### src/rtl/mac_sched_pkg.sv
// rtl/mac_sched_pkg.sv - shared types and defaults for mac_scheduler
//
// Purpose: FSM state type, datapath size defaults and channel indices
//          used by mac_scheduler and its round-robin arbiter.
// Ports:   none (package).
package mac_sched_pkg;

    localparam int P_TAPS   = 32;
    localparam int P_ADDR_W = 5;
    localparam int P_ACC_W  = 21;

    localparam logic CH_I = 1'b0;
    localparam logic CH_Q = 1'b1;

    typedef enum logic [1:0] {
        IDLE,
        MAC,
        DRAIN,
        OUT
    } state_t;

endpackage

### src/rtl/mac_scheduler_rr_arbiter.sv
// rtl/mac_scheduler_rr_arbiter.sv - two-requester round-robin arbiter
//
// Purpose: picks one of two eligible requesters; the channel served last
//          loses a tie. The pointer only moves when a pass is completed.
// Ports:
//   clk, reset_n : clock, asynchronous active-low reset
//   i_req        : per-channel request level
//   i_mask       : channels excluded this cycle
//   i_update     : a pass for i_upd_ch has just completed
//   i_upd_ch     : channel whose pass completed
//   o_grant      : winning channel index (combinational)
//   o_valid      : at least one eligible requester (combinational)
module rr_arbiter (
    input  logic       clk,
    input  logic       reset_n,
    input  logic [1:0] i_req,
    input  logic [1:0] i_mask,
    input  logic       i_update,
    input  logic       i_upd_ch,
    output logic       o_grant,
    output logic       o_valid
);
    import mac_sched_pkg::*;

    logic       r_last;
    logic [1:0] w_elig;

    assign w_elig  = i_req & ~i_mask;
    assign o_valid = |w_elig;
    // Tie: the channel that was not served last wins; otherwise the lone requester.
    assign o_grant = (&w_elig) ? ~r_last : w_elig[1];

    // Starting with Q as "last served" gives I priority after reset.
    always_ff @(posedge clk or negedge reset_n) begin
        if (!reset_n) begin
            r_last <= CH_Q;
        end else if (i_update) begin
            r_last <= i_upd_ch;
        end
    end

endmodule

### src/rtl/mac_scheduler.sv
// rtl/mac_scheduler.sv - time-shares one FIR MAC datapath between I and Q channels
//
// Purpose: arbitrates I/Q pass requests, walks the taps on the delay line and
//          coefficient ROM, sequences the MAC, captures the accumulator and
//          hands the result out over a valid/ready handshake with an ack pulse.
// Ports:
//   clk, reset_n         : clock, asynchronous active-low reset
//   req[1:0]             : per-channel request level, held until ack
//   ack[1:0]             : one-cycle pulse on the channel whose result was taken
//   busy                 : high outside IDLE
//   grant_ch             : channel owning the datapath (delay-line mux select)
//   line_addr, rom_addr  : tap index into delay line / coefficient ROM
//   mac_en, mac_init     : MAC accumulate enable / load-first-product
//   mac_data             : registered MAC accumulator
//   result_data/_ch      : captured filter output and its channel
//   result_valid/_ready  : output handshake
module mac_scheduler #(
    parameter int P_TAPS   = mac_sched_pkg::P_TAPS,
    parameter int P_ADDR_W = mac_sched_pkg::P_ADDR_W,
    parameter int P_ACC_W  = mac_sched_pkg::P_ACC_W
) (
    input  logic                clk,
    input  logic                reset_n,
    input  logic [1:0]          req,
    output logic [1:0]          ack,
    output logic                busy,
    output logic                grant_ch,
    output logic [P_ADDR_W-1:0] line_addr,
    output logic [P_ADDR_W-1:0] rom_addr,
    output logic                mac_en,
    output logic                mac_init,
    input  logic [P_ACC_W-1:0]  mac_data,
    output logic [P_ACC_W-1:0]  result_data,
    output logic                result_ch,
    output logic                result_valid,
    input  logic                result_ready
);
    import mac_sched_pkg::*;

    state_t              r_state;
    logic [P_ADDR_W-1:0] r_tap;
    logic                w_grant;
    logic                w_grant_valid;
    logic                w_served;

    assign w_served = (r_state == OUT) && result_ready;

    // A channel acked last cycle is masked so a late req drop cannot regrant it.
    rr_arbiter u_arb (
        .clk      (clk),
        .reset_n  (reset_n),
        .i_req    (req),
        .i_mask   (ack),
        .i_update (w_served),
        .i_upd_ch (grant_ch),
        .o_grant  (w_grant),
        .o_valid  (w_grant_valid)
    );

    always_ff @(posedge clk or negedge reset_n) begin
        if (!reset_n) begin
            r_state      <= IDLE;
            r_tap        <= '0;
            ack          <= '0;
            busy         <= 1'b0;
            grant_ch     <= 1'b0;
            line_addr    <= '0;
            rom_addr     <= '0;
            mac_en       <= 1'b0;
            mac_init     <= 1'b0;
            result_data  <= '0;
            result_ch    <= 1'b0;
            result_valid <= 1'b0;
        end else begin
            ack <= '0;
            case (r_state)
                IDLE: begin
                    if (w_grant_valid) begin
                        grant_ch  <= w_grant;
                        busy      <= 1'b1;
                        r_tap     <= '0;
                        line_addr <= '0;
                        rom_addr  <= '0;
                        mac_en    <= 1'b1;
                        mac_init  <= 1'b1;
                        r_state   <= MAC;
                    end
                end
                MAC: begin
                    mac_init <= 1'b0;
                    if (r_tap == P_ADDR_W'(P_TAPS - 1)) begin
                        // Addresses keep the last tap; only the enable drops.
                        mac_en  <= 1'b0;
                        r_state <= DRAIN;
                    end else begin
                        r_tap     <= r_tap + 1'b1;
                        line_addr <= r_tap + 1'b1;
                        rom_addr  <= r_tap + 1'b1;
                    end
                end
                DRAIN: begin
                    // The MAC registers its last product here, so mac_data is complete.
                    result_data  <= mac_data;
                    result_ch    <= grant_ch;
                    result_valid <= 1'b1;
                    r_state      <= OUT;
                end
                OUT: begin
                    if (result_ready) begin
                        result_valid  <= 1'b0;
                        ack[grant_ch] <= 1'b1;
                        busy          <= 1'b0;
                        r_state       <= IDLE;
                    end
                end
                default: r_state <= IDLE;
            endcase
        end
    end

endmodule
### config.mk
export PLATFORM = asap7
export DESIGN_NAME = mac_scheduler
export DESIGN_NICKNAME = d
export VERILOG_FILES = /design/src/rtl/mac_sched_pkg.sv /design/src/rtl/mac_scheduler_rr_arbiter.sv /design/src/rtl/mac_scheduler.sv
export SDC_FILE = /design/constraint.sdc
export NUM_CORES = 1
export LEC_CHECK = 0
export BUFFER_PORTS_ARGS = -buffer_cell BUFx2_ASAP7_75t_R
export CORE_MARGIN = 1
export CORE_UTILIZATION = 55
export CORNER = BC
export DETAILED_ROUTE_END_ITERATION = 6
export PLACE_DENSITY = 0.86
export SETUP_SLACK_MARGIN = 15.0
export SYNTH_ARGS = -nofsm -noshare
export SYNTH_HDL_FRONTEND = slang
export SYNTH_SLANG_ARGS = --single-unit
### constraint.sdc
# times in ps, capacitances in fF
create_clock -name clk -period 230 [get_ports clk]
set_input_delay 11.5 -clock clk [delete_from_list [all_inputs] [get_ports clk]]
set_output_delay 11.5 -clock clk [all_outputs]
set_load 2 [all_outputs]
Yosys cells after proc, flatten, opt, wreduce, memory -nomap -nowiden
Cells that the tools add are included.
W data, S select, Z words.
Operators by class
  add/subtract/negate cells: 1
  multiply operators: 0
  div/mod/pow operators: 0
  magnitude comparators: 2
  eq/ne operators: 8
  shifts and indexed selects: 0
  muxes and demuxes: 19
  bitwise gates (word level): 3
  reduce and logical (&&, ||, !) cells: 15
Operators by type and width (number)
  $reduce_and A3 Y1: 4
  $mux W2: 5
  $mux W5: 2
  $pmux W5 S2: 1
  $pmux W1 S2: 4
  $pmux W2 S4: 1
  $reduce_and A2 Y1: 4
  $ne A2 B2 Y1 const B: 3
  $reduce_bool A2 Y1: 3
  $add A5 B1 Y5 const B: 1
  $eq A5 B5 Y1 const B: 1
  $mux W1: 5
  $eq A2 B2 Y1 const B: 2
  $and A2 B2 Y2: 1
  $eq A2 B1 Y1 const B: 1
  $logic_and A1 B1 Y1: 2
  $logic_not A2 Y1: 1
  $lt A1 B2 Y1 const B: 1
  $ne A2 B1 Y1 const B: 1
  $not A2 Y2: 1
  $reduce_or A2 Y1: 1
  $demux W1 S1: 1
  $ge A1 B1 Y1 const B: 1
  $not A1 Y1: 1
Word-level totals
  register bits: 37
  bits in latches: 0
  bits in writable memories: 0
  bits in read-only memories: 0
  memories kept: 0

Longest topological paths before layout
Gate-level depths: netlist (run 1).
  depth in word-level cells: 6
  depth in mapped cells: 5
  mapped depth without buffers: 4

Cells and area by module
A second synthesis (run 1) with hierarchy kept.
Second synthesis, totals
  cell total of the unflattened synthesis: 178
  area, all modules: 25.602 µm²
By module, submodules not included
  mac_scheduler: times used 1, cells an instance 169, area each 24.567 µm², sequential area each 13.647 µm²
  rr_arbiter: times used 1, cells an instance 9, area each 1.035 µm², sequential area each 0.379 µm²

Worst setup path after synthesis (run 1)
Ideal clock, no wire load.
  path type: register -> register
  from: register r_tap[0]
  to: register r_state[1]
  arrival time: 140.9 ps
  data required time: 215.1 ps
  setup slack: 74.2 ps
  stages on the path, launching flop included: 5
  clock period less this slack: 155.8 ps
  cells stage by stage: DFFASRHQNx1 OR3x1 OR3x2 OR2x6 NAND2x1
Between the ends
  cells in the longest elaborated chain, start to end: 3
RTL lines
  start: declaration: line mac_scheduler.sv:41  | logic [P_ADDR_W-1:0] r_tap;
  start signal: assignment: line mac_scheduler.sv:96  | r_tap <= r_tap + 1'b1;
  $eq A5 B5 Y1: line mac_scheduler.sv:91  | if (r_tap == P_ADDR_W'(P_TAPS - 1)) begin
  $ne A2 B2 Y1 (no source line)
  $reduce_and A3 Y1 (no source line)
  end signal: assignment: line mac_scheduler.sv:86  | r_state <= MAC;
  end signal: assignment: line mac_scheduler.sv:94  | r_state <= DRAIN;
  end signal: assignment: line mac_scheduler.sv:106  | r_state <= OUT;
  end: declaration: line mac_scheduler.sv:40  | state_t r_state;
No other way between the ends.
A chain may end at the register's enable or synchronous reset.

Worst setup path in the final report (run 1)
  from: register r_state[1]
  to: register result_data[15]
Between the ends
  cells in the longest elaborated chain, start to end: 1
RTL lines
  start signal: assignment: line mac_scheduler.sv:62  | r_state <= IDLE;
  start signal: assignment: line mac_scheduler.sv:86
  start signal: assignment: line mac_scheduler.sv:94
  $eq A2 B2 Y1: line mac_scheduler.sv:76  | case (r_state)
  end signal: assignment: line mac_scheduler.sv:103  | result_data <= mac_data;
  end: declaration: line mac_scheduler.sv:33  | output logic [P_ACC_W-1:0] result_data,
No other way between the ends.

==> results of run 1 <==
synth_stat cells:
library cell | instances | area (µm²)
AND2x2 | 2 | 0.175
AND3x1 | 21 | 1.84
AND3x2 | 1 | 0.102
AND4x1 | 1 | 0.102
AO21x1 | 28 | 2.45
AO22x1 | 1 | 0.131
AOI211x1 | 3 | 0.525
AOI21x1 | 2 | 0.233
BUFx2 | 12 | 0.875
BUFx3 | 1 | 0.0875
BUFx6f | 1 | 0.146
DFFASRHQNx1 | 37 | 14.0
INVx1 | 37 | 1.62
INVx3 | 1 | 0.0729
NAND2x1 | 4 | 0.350
NOR2x1 | 3 | 0.262
OA21x2 | 4 | 0.408
OAI22x1 | 1 | 0.146
OR2x2 | 1 | 0.0875
OR2x6 | 1 | 0.175
OR3x1 | 8 | 0.700
OR3x2 | 1 | 0.102
TIEHIx1 | 1 | 0.0437
XNOR2x2 | 1 | 0.160
XOR2x2 | 1 | 0.160
worst max-delay path, delay by kind of cell, from the launching register on:
family	cells	cell delay, ps
buffers and inverters	1	16
AOI/OAI and AO/OA	1	25
and+or+nand+nor	1	53
DFF	1	65
final cells by class:
type,instances,share of cell area [%]
clock buffers,8,2.63
tie cells,37,4.70
multi-input cells,84,23.6
repair buffers,91,19.4
flip-flops and latches,37,40.8
well taps,48,4.07
inverters,38,4.92
worst paths after layout:
check	slack (ps)	cells after the start	start	endpoint
setup / recovery	57	3	r_state[1]	result_data[15]
hold / removal	2	3	mac_data[18]	result_data[18]
setup reg to reg	57	3	r_state[1]	result_data[15]
hold reg to reg	39	1	u_arb.r_last	u_arb.r_last
max in group asynchronous	161	3	reset_n	u_arb.r_last
min in group asynchronous	12	3	reset_n	result_data[3]
flip-flops by register name (all words and copies together), names as in the netlist:
| signal | cells |
|---|---|
| mac_en | 1 |
| grant_ch | 1 |
| u_arb.r_last | 1 |
| r_tap | 5 |
| result_valid | 1 |
| ack | 2 |
| r_state | 2 |
| result_ch | 1 |
| result_data | 21 |
| mac_init | 1 |
| busy | 1 |
cell families (layout without fill, tap and decap cells):
group | Yosys count | count (layout)
AO/OA/AOI/OAI | 39 | 39
XOR/XNOR | 2 | 2
buffers and inverters | 52 | 137
flip-flops | 37 | 37
other | 1 | 37
AND/OR/NAND/NOR | 43 | 43
cell usage in the layout (no fill, tap or decap):
cell	synthesis	final
INVx1	37	37
OAI22x1	1	1
AND3x1	21	21
NOR2x1	3	3
BUFx12	0	2
DFFASRHQNx1	37	37
TIEHIx1	1	37
BUFx2	12	95
BUFx3	1	2
INVx3	1	1
OR2x6	1	1
AND4x1	1	1
AND2x2	2	2
XNOR2x2	1	1
AND3x2	1	1
XOR2x2	1	1
OR3x2	1	1
NAND2x1	4	4
OR3x1	8	8
AOI21x1	2	2
AOI211x1	3	3
AO22x1	1	1
OA21x2	4	4
OR2x2	1	1
AO21x1	28	28
repair_timing:
action	4_1_cts	5_1_grt
setup endpoints to repair	0	0
hold buffers	22	3
setup buffers	0	0
hold endpoints to repair	58	3
routing by layer:
| layer | part of all wire [%] | up-vias |
|---|---|---|
| M6 | 0 | 0 |
| M2 | 33 | 1024 |
| M3 | 48 | 164 |
| M5 | 6.1 | 0 |
| M1 | - | 748 |
| M4 | 13 | 34 |
| M7 | 0 | - |
stage by stage:
stage	utilization, %	area [µm²]	hold WS, ps	setup WS [ps]	std cells
after global placement	73.0	31.7	32.3	63.7	310
after global routing	79.3	34.4	0.701	50.8	343
after CTS	78.8	34.2	0.374	57.9	340
final	79.3	34.4	2.49	56.6	343
after detailed placement	73.0	31.7	32.5	61.2	310
after floorplan	-	26.6	-14.3	74.2	210
power groups by stage:
stage	sequential (mW)	clock (mW)	combinational, mW
after floorplan	0.473	0	0.495
after global placement	0.493	0	0.626
after detailed placement	0.495	0	0.633
after CTS	0.487	0.173	0.645
after global routing	0.494	0.179	0.675
final	0.486	0.172	0.645
==> metrics.txt, run 1 <==
Power per Cell Area 37900 nW/µm²; Area Growth Syn to Fin 37.8%; fin crit share 75.4%; Post-Route WL 525 µm; clock share of power 13.2%; #FFs+latches synth 37; Buffers on Ports 64; grt peak-use layer M2; Slew Limit Fails 0; wl on M2 172 µm; Slowest-stage cell, CP DFFASRHQNx1; M3 Usage GRT 16.3%; area share of and/or/nand/nor cells after synthesis 15.6%; initial DRC count 14; die extent in y 8.74 µm; Critical Path Start Type flip-flop; Power Total 1.30 mW; largest family of logic cells by synthesized area simple AND/OR/NAND/NOR gates; H-tree levels 2; Hold Fails Final Rpt 0; Syn Std Cell Area 25.0 µm²; Pint 0.811 mW; actual slew at the worst max-slew pin 124 ps; Routed Antenna Nets 0; Mean Syn Cell Area 0.144 µm²; adder-cell share of the synthesized area 0%; Final setup violation count 0; CTS max path bufs 2; Synth Instances 174; M2 usage 18.6%; Crit. End Element flip-flop; CTS tree built; Reg clk slew, reported paths 24 ps; initial core utilization 57.6%; cells traversed along the worst timing path INVx1 -> NAND2x1 -> AO21x1; unrepaired setup endpoints after global routing no; DRC viols 0; CTS Root Cell BUFx2; clk_skew 3.32 ps; Tmin final 173 ps; Worst EP required 255 ps; row count 24; Min-Delay Path Class in -> reg; die footprint 76.4 µm²; share of cells above drive strength 1 38.0%; CTS buffer count 5; GRT Overall Usage 8.65%; IO Count 65; critical path fanouts, max 20; sequential area share after synthesis 56.2%; VDD IR max 0.00716 V; area of the multi-input gates 8.11 µm²; Slew HR 61.3%; vias 1970; clk sinks 37; vias in the first global route 1797; register area 14.0 µm²; DP HPWL 357 µm; Max Cap Violations 0; n_diodes 0; FILL cells 221; Flop pwr share 37.3%; Layout Nets 320; switching power 0.492 mW; Combinational Power Share 49.5%; First-pass DRT Iterations 2; drt wl/cell 1.53 µm; Max Clock Freq 5770 MHz; M4 WL 69 µm; GPL Wtd Cong 0.532; core footprint 43.4 µm²; DR vias/cell 5.74; M4 global-route usage 4.02%; Crit Path Category reg -> reg; crit path DAT 199 ps; Clk Latency, worst-skew pair 38 ps; largest net degree at the start of global routing 38; final setup TNS 0 ps; gr ovfl total 0; status completed; die width 8.74 µm; Compound-Gate Fraction of Synth Area 15.6%; XOR/XNOR share of the synthesized area 1.28%; first-pass GRT wire length 840 µm; Leak Pwr 15.4 nW; slowest stage delay, CP 65 ps; Warnings, synthesis 1; routed wl M3 252 µm; library cells used by synthesis 25; post-cts gate resize count 0; switching share of power 37.8%
(Power assumes the default switching activity.)
==> run 2: changes to the inputs <==
Settings changed: ABC_AREA from default to 1, CORE_UTILIZATION 55 to 47, PLACE_DENSITY 0.86 to 0.77.
Clock period 230 ps to 150 ps, I/O delays scaled along.
==> metrics.txt, run 2 <==
status finished, violations left; failing checks negative setup slack; clk_skew 3.00 ps (-0.322 ps); wl on M2 196 µm (+14%); FILL cells 259 (+17%); most common cell after layout, fill and taps aside BUFx2; clock share of power 9.1% (-4.1 points); CTS tree built; CTS max path bufs 2 (unchanged); Max Clock Freq 6510 MHz (+13%); H-tree levels 2 (unchanged); Crit Path Category reg -> reg; Clk Latency, worst-skew pair 38 ps (about the same); Tmin final 154 ps (-19.8 ps); First-pass DRT Iterations 3 (+1); most numerous cell in the Yosys netlist INVx1; Synth area leader DFFASRHQNx1; Post-Route WL 597 µm (+14%); switching power 0.892 mW (+81%); Area after DPL 35.6 µm² (+12%); die extent in y 9.55 µm (+9.3%); ys async rst share 100% (unchanged); largest net degree at the start of global routing 26 (-32%); Critical Path Start Type flip-flop; Buffers on Ports 64 (unchanged); Flop pwr share 28.1% (-9.2 points); final setup TNS -5.85 ps (-5.85 ps); Power Total 2.28 mW (+75%); die width 9.55 µm (+9.3%); synth cell count leaders INVx1 (39), DFFASRHQNx1 (37), AO21x1 (27), AND3x1 (23), NAND2x1 (15); DP HPWL 394 µm (+11%); first-pass GRT wire length 915 µm (+8.9%); Max Cap Violations 0 (unchanged); ranking of synthesized cells by area DFFASRHQNx1 (52%), AO21x1 (8.8%), AND3x1 (7.5%); core footprint 54.7 µm² (+26%); Top FF cell, synth DFFASRHQNx1; crit path DAT 179 ps (-20 ps); M4 WL 76 µm (+10%); CTS buffer count 5 (unchanged); switching share of power 39.1% (+1.4 points); Layout Nets 383 (+20%); Top Registers result_data (21), r_tap (5); Worst EP required 176 ps (-80 ps); row count 27 (+13%); Slew Limit Fails 0 (unchanged); GRT Overall Usage 7.93% (-0.72 points); register area 14.0 µm² (unchanged); fin crit share 102% (+27 points); Syn Std Cell Area 26.8 µm² (+7.4%); final instance area 41.6 µm² (+21%); drt wl/cell 1.45 µm (-5.3%); Min-Delay Path Class in -> reg; Crit. End Element flip-flop; die footprint 91.3 µm² (+20%); post-synth top area share 52.3% (-3.8 points); DRC viols 0 (unchanged); Reg clk slew, reported paths 24 ps (about the same); library cells used by synthesis 23 (-8.0%); Warnings, synthesis 1 (unchanged); clk sinks 37 (unchanged); max reg flops 21 (unchanged); Routed Antenna Nets 0 (unchanged); Mean Syn Cell Area 0.141 µm² (-1.7%); Area Growth Syn to Fin 55.3%; routed wl M3 295 µm (+17%); gr ovfl total 0 (unchanged); n_diodes 0 (unchanged); #FFs+latches synth 37 (unchanged); Hold Fails Final Rpt 0 (unchanged); Synth Instances 190 (+9.2%); sequential area share after synthesis 52.3% (-3.8 points); CTS Root Cell BUFx2; final worst slack -3.58 ps (-60.2 ps); Power per Cell Area 54700 nW/µm² (+45%); actual slew at the worst max-slew pin 80.8 ps (-43.1 ps); Combinational Power Share 62.9% (+13 points); Final setup violation count 3 (+3); critical path fanouts, max 4 (-80%); share of cells above drive strength 1 46.4% (+8.4 points); DR vias/cell 5.50 (-4.3%); Top reg by flops result_data; Pint 1.39 mW (+71%); initial DRC count 31 (+17); VDD IR max 0.0125 V (+74%); Slew HR 74.8% (+13 points); IO Count 65 (unchanged); area of the multi-input gates 10.0 µm² (+23%); GPL Wtd Cong 0.511 (-3.9%); unrepaired setup endpoints after global routing yes; vias in the first global route 2140 (+19%); initial core utilization 49.0% (-8.6 points); Leak Pwr 22.1 nW (+44%); vias 2264 (+15%); commonest non-fill, non-tap cells in the layout BUFx2 (93), DFFASRHQNx1 (37), TIEHIx1 (37)
-- run 2: cell types whose count changed in the layout (fill, tap and decap cells not counted), moves of 4 or more --
cell,before,now
NAND2x1,4,13
NAND3x1,0,4
INVx2,0,5
OR3x1,8,0
INVx1,37,33
BUFx6f,0,14
BUFx3,2,33
NAND2x2,0,5
OAI21x1,0,4
-- run 2: layer usage --
layer / global-route usage (%) / vias up / share of wire (%)
M1: - / 881 / -
M2: 16.2 / 1177 / 33
M3: 16.5 / 167 / 49
M4: 3.17 / 39 / 13
M5: 2.83 / 0 / 4.9
M6: 0 / 0 / 0
M7: 0 / - / 0
-- run 2: repair_timing --
item,in CTS,in global routing
gates cloned,0,3
endpoints found under the setup margin,41,44
pin swaps,6,10
hold buffers,30,1
endpoints found under the hold margin,54,1
setup buffers,10,10
resized for setup,16,23
-- run 2: worst paths after layout --
kind	from	endpoint	slack, ps	depth (start not counted)
max	r_state[0]	r_tap[1]	-4	7
min	mac_data[14]	result_data[14]	1	4
max reg2reg	r_state[0]	r_tap[1]	-4	7
min reg2reg	u_arb.r_last	u_arb.r_last	39	1
max in group asynchronous	reset_n	result_data[8]	99	5
min in group asynchronous	reset_n	u_arb.r_last	10	5
-- run 2: kinds of logic (layout without fill, tap and decap cells) --
family / Yosys count / in the layout / share of synthesized area [%]
xor+xnor: 1 / 1 / 0.598
buf+inv: 54 / 186 / 10.9
simple gates: 58 / 58 / 22.0
other cells: 1 / 37 / 0.163
flops: 37 / 37 / 52.3
compound gates: 39 / 39 / 14.1
-- run 2: power groups by stage --
| stage | logic [mW] | clock network [mW] | registers [mW] |
|---|---|---|---|
| floorplan | 0.805 | 0 | 0.663 |
| global placement | 1.12 | 0 | 0.652 |
| detailed placement | 1.13 | 0 | 0.656 |
| CTS | 1.27 | 0.210 | 0.641 |
| global route | 1.49 | 0.219 | 0.647 |
| finish | 1.43 | 0.207 | 0.640 |
-- run 2: worst max-delay path, stage by stage (launching register included) --
cell and delay (ps):
DFFASRHQNx1 50, BUFx6f 19, INVx5 6, NAND2x2 9, BUFx6f 15, AO21x1 16
AO21x1 17, NAND2x1 8
-- run 2: final cells by class --
class | instances | share of cell area, %
flip-flops and latches | 37 | 33.7
repair buffers | 136 | 28.0
multi-input cells | 98 | 24.0
inverters | 42 | 5.01
tie cells | 37 | 3.89
well taps | 54 | 3.78
clock buffers | 7 | 1.47
clock inverters | 1 | 0.175
-- run 2: per-stage QoR --
step	hold WS (ps)	util, %	worst slack, ps	cells
final	1.11	76.1	-3.58	412
after global routing	0.0526	76.1	-7.73	412
after CTS	0.348	72.6	-3.48	398
after detailed placement	23.4	65.0	-1.78	350
after global placement	22.8	65.0	1.17	350
after floorplan	-18.3	-	0.493	226
==> run 3: changes to the inputs <==
Settings changed: CORE_UTILIZATION 47 to 25, CTS_CLUSTER_SIZE from default to 28, PLACE_DENSITY 0.77 to default.
==> metrics.txt, run 3 (same netlist as run 2, synthesis figures left out) <==
Worst EP required 179 ps (+4 ps); n_diodes 0 (unchanged); Crit. End Element flip-flop; Routed Antenna Nets 0 (unchanged); wl on M2 213 µm (+8.7%); max reg flops 21 (unchanged); die width 12.4 µm (+29%); share of cells above drive strength 1 50.3% (+3.9 points); Min-Delay Path Class in -> reg; status completed; Crit Path Category reg -> reg; CTS max path bufs 2 (unchanged); Post-Route WL 624 µm (+4.5%); actual slew at the worst max-slew pin 73.9 ps (-6.85 ps); Max Clock Freq 6780 MHz (+4.1%); initial DRC count 43 (+39%); Min Hold Slack 0.627 ps (-0.487 ps); GPL Wtd Cong 0.513 (+0.39%); Critical Path Start Type flip-flop; row count 38 (+41%); Slew HR 76.9% (+2.1 points); clk_skew 3.90 ps (+0.899 ps); Final setup violation count 0 (-3); die footprint 153 µm² (+67%); CTS tree built; clk sinks 37 (unchanged); Buffers on Ports 64 (unchanged); Slew Limit Fails 0 (unchanged); M4 WL 60 µm (-21%); DP HPWL 445 µm (+13%); worst reg-to-reg setup slack 3 ps (+6 ps); CTS Root Cell BUFx2; VDD IR max 0.0134 V (+7.0%); Power per Cell Area 52400 nW/µm² (-4.2%); Layout Nets 402 (+5.0%); crit path DAT 177 ps (-3 ps); gr ovfl total 0 (unchanged); commonest non-fill, non-tap cells in the layout BUFx2 (108), DFFASRHQNx1 (37), TIEHIx1 (37); CTS buffer count 5 (unchanged); worst r2r path cells 7 (unchanged); Clk Latency, worst-skew pair 39 ps (+2 ps); Leak Pwr 23.2 nW (+5.3%); hold path startpoint result_ready; WHS Path Cells 4 (unchanged); Area Growth Syn to Fin 65.0%; Final Core Density 41.8% (-34 points); H-tree levels 2 (unchanged); FF-to-FF Start r_state[0]; GRT Overall Usage 5.08% (-2.9 points); Top reg by flops result_data; Tmin final 147 ps (-6.10 ps); vias 2309 (+2.0%); IO Count 65 (unchanged); critical path fanouts, max 5 (+1); Hold EP ack[0]; unrepaired setup endpoints after global routing yes; worst r2r dst r_tap[1]; final instance area 44.3 µm² (+6.3%); Hold Fails Final Rpt 0 (unchanged); core footprint 106 µm² (+93%); routed wl M3 317 µm (+7.5%); first-pass GRT wire length 993 µm (+8.5%); DR vias/cell 5.11 (-7.0%); fin crit share 98.3% (-4.1 points); largest net degree at the start of global routing 22 (-15%); Reg clk slew, reported paths 26 ps (+2 ps); vias in the first global route 2267 (+5.9%); Max Cap Violations 0 (unchanged); initial core utilization 25.3% (-24 points); drt wl/cell 1.38 µm (-4.7%); Top Registers result_data (21), r_tap (5); die extent in y 12.4 µm (+29%); DRC viols 0 (unchanged); Area after DPL 36.3 µm² (+2.0%); First-pass DRT Iterations 2 (-1); most common cell after layout, fill and taps aside BUFx2
-- run 3: changes by cell type in the layout (fill, tap and decap cells not counted), moves of 2 or more --
cell     before  now
BUFx2        93  108
INVx1        33   31
BUFx3        33   31
BUFx6f       14   19
NAND2x2       5    8
-- run 3: routing by layer --
layer | up-vias | track usage (%) | share of wire, %
M1 | 918 | - | -
M2 | 1225 | 9.81 | 34
M3 | 127 | 10.9 | 51
M4 | 39 | 2.14 | 9.6
M5 | 0 | 1.89 | 5.3
M6 | 0 | 0 | 0
M7 | - | 0 | 0
-- run 3: critical path: stages (launching register included) --
cell and delay, ps:
DFFASRHQNx1 46, BUFx6f 18, INVx5 6, NAND2x2 10, BUFx6f 15, AO21x1 15
AO21x1 17, NAND2x1 9
-- run 3: metrics by stage --
stage          setup TNS (ps)  power, mW  setup slack (ps)  cells
2_1_floorplan               0       1.47             0.493    226
3_3_place_gp            -7.71       1.79             -6.89    370
3_5_place_dp            -34.7       1.80             -8.99    370
4_1_cts                     0       2.26              2.32    448
5_1_grt                 -1.21       2.41             -1.08    452
6_report                    0       2.32              2.53    452
-- run 3: worst max-delay path by stage --
stage | from | end | slack (ps)
after CTS | r_state[0] | r_tap[2] | 2
after floorplan | r_state[1] | r_tap[1] | 0.5
after detailed placement | r_state[0] | r_state[1] | -9
after global routing | r_state[0] | r_tap[2] | -1
final | r_state[0] | r_tap[1] | 3
after global placement | r_state[0] | r_state[1] | -7
-- run 3: timing repair --
action / 4_1_cts / 5_1_grt
setup buffers: 21 / 4
pin swaps: 10 / 8
resized for setup: 20 / 19
gates cloned: 3 / 0
endpoints found under the hold margin: 49 / 0
hold buffers: 47 / 0
endpoints found under the setup margin: 44 / 45
-- run 3: power breakdown --
part	switching, mW	internal, mW
Clock	0.125	0.0794
Combinational	0.737	0.744
Sequential	0.0601	0.575
-- run 3: area by class of cell --
type	count	area, µm²
multi-input cells	100	10.6
fillers	563	61.6
inverters	42	2.16
well taps	76	2.22
clock buffers	6	0.539
flip-flops and latches	37	14.0
repair buffers	153	13.0
tie cells	37	1.62
clock inverters	1	0.0875
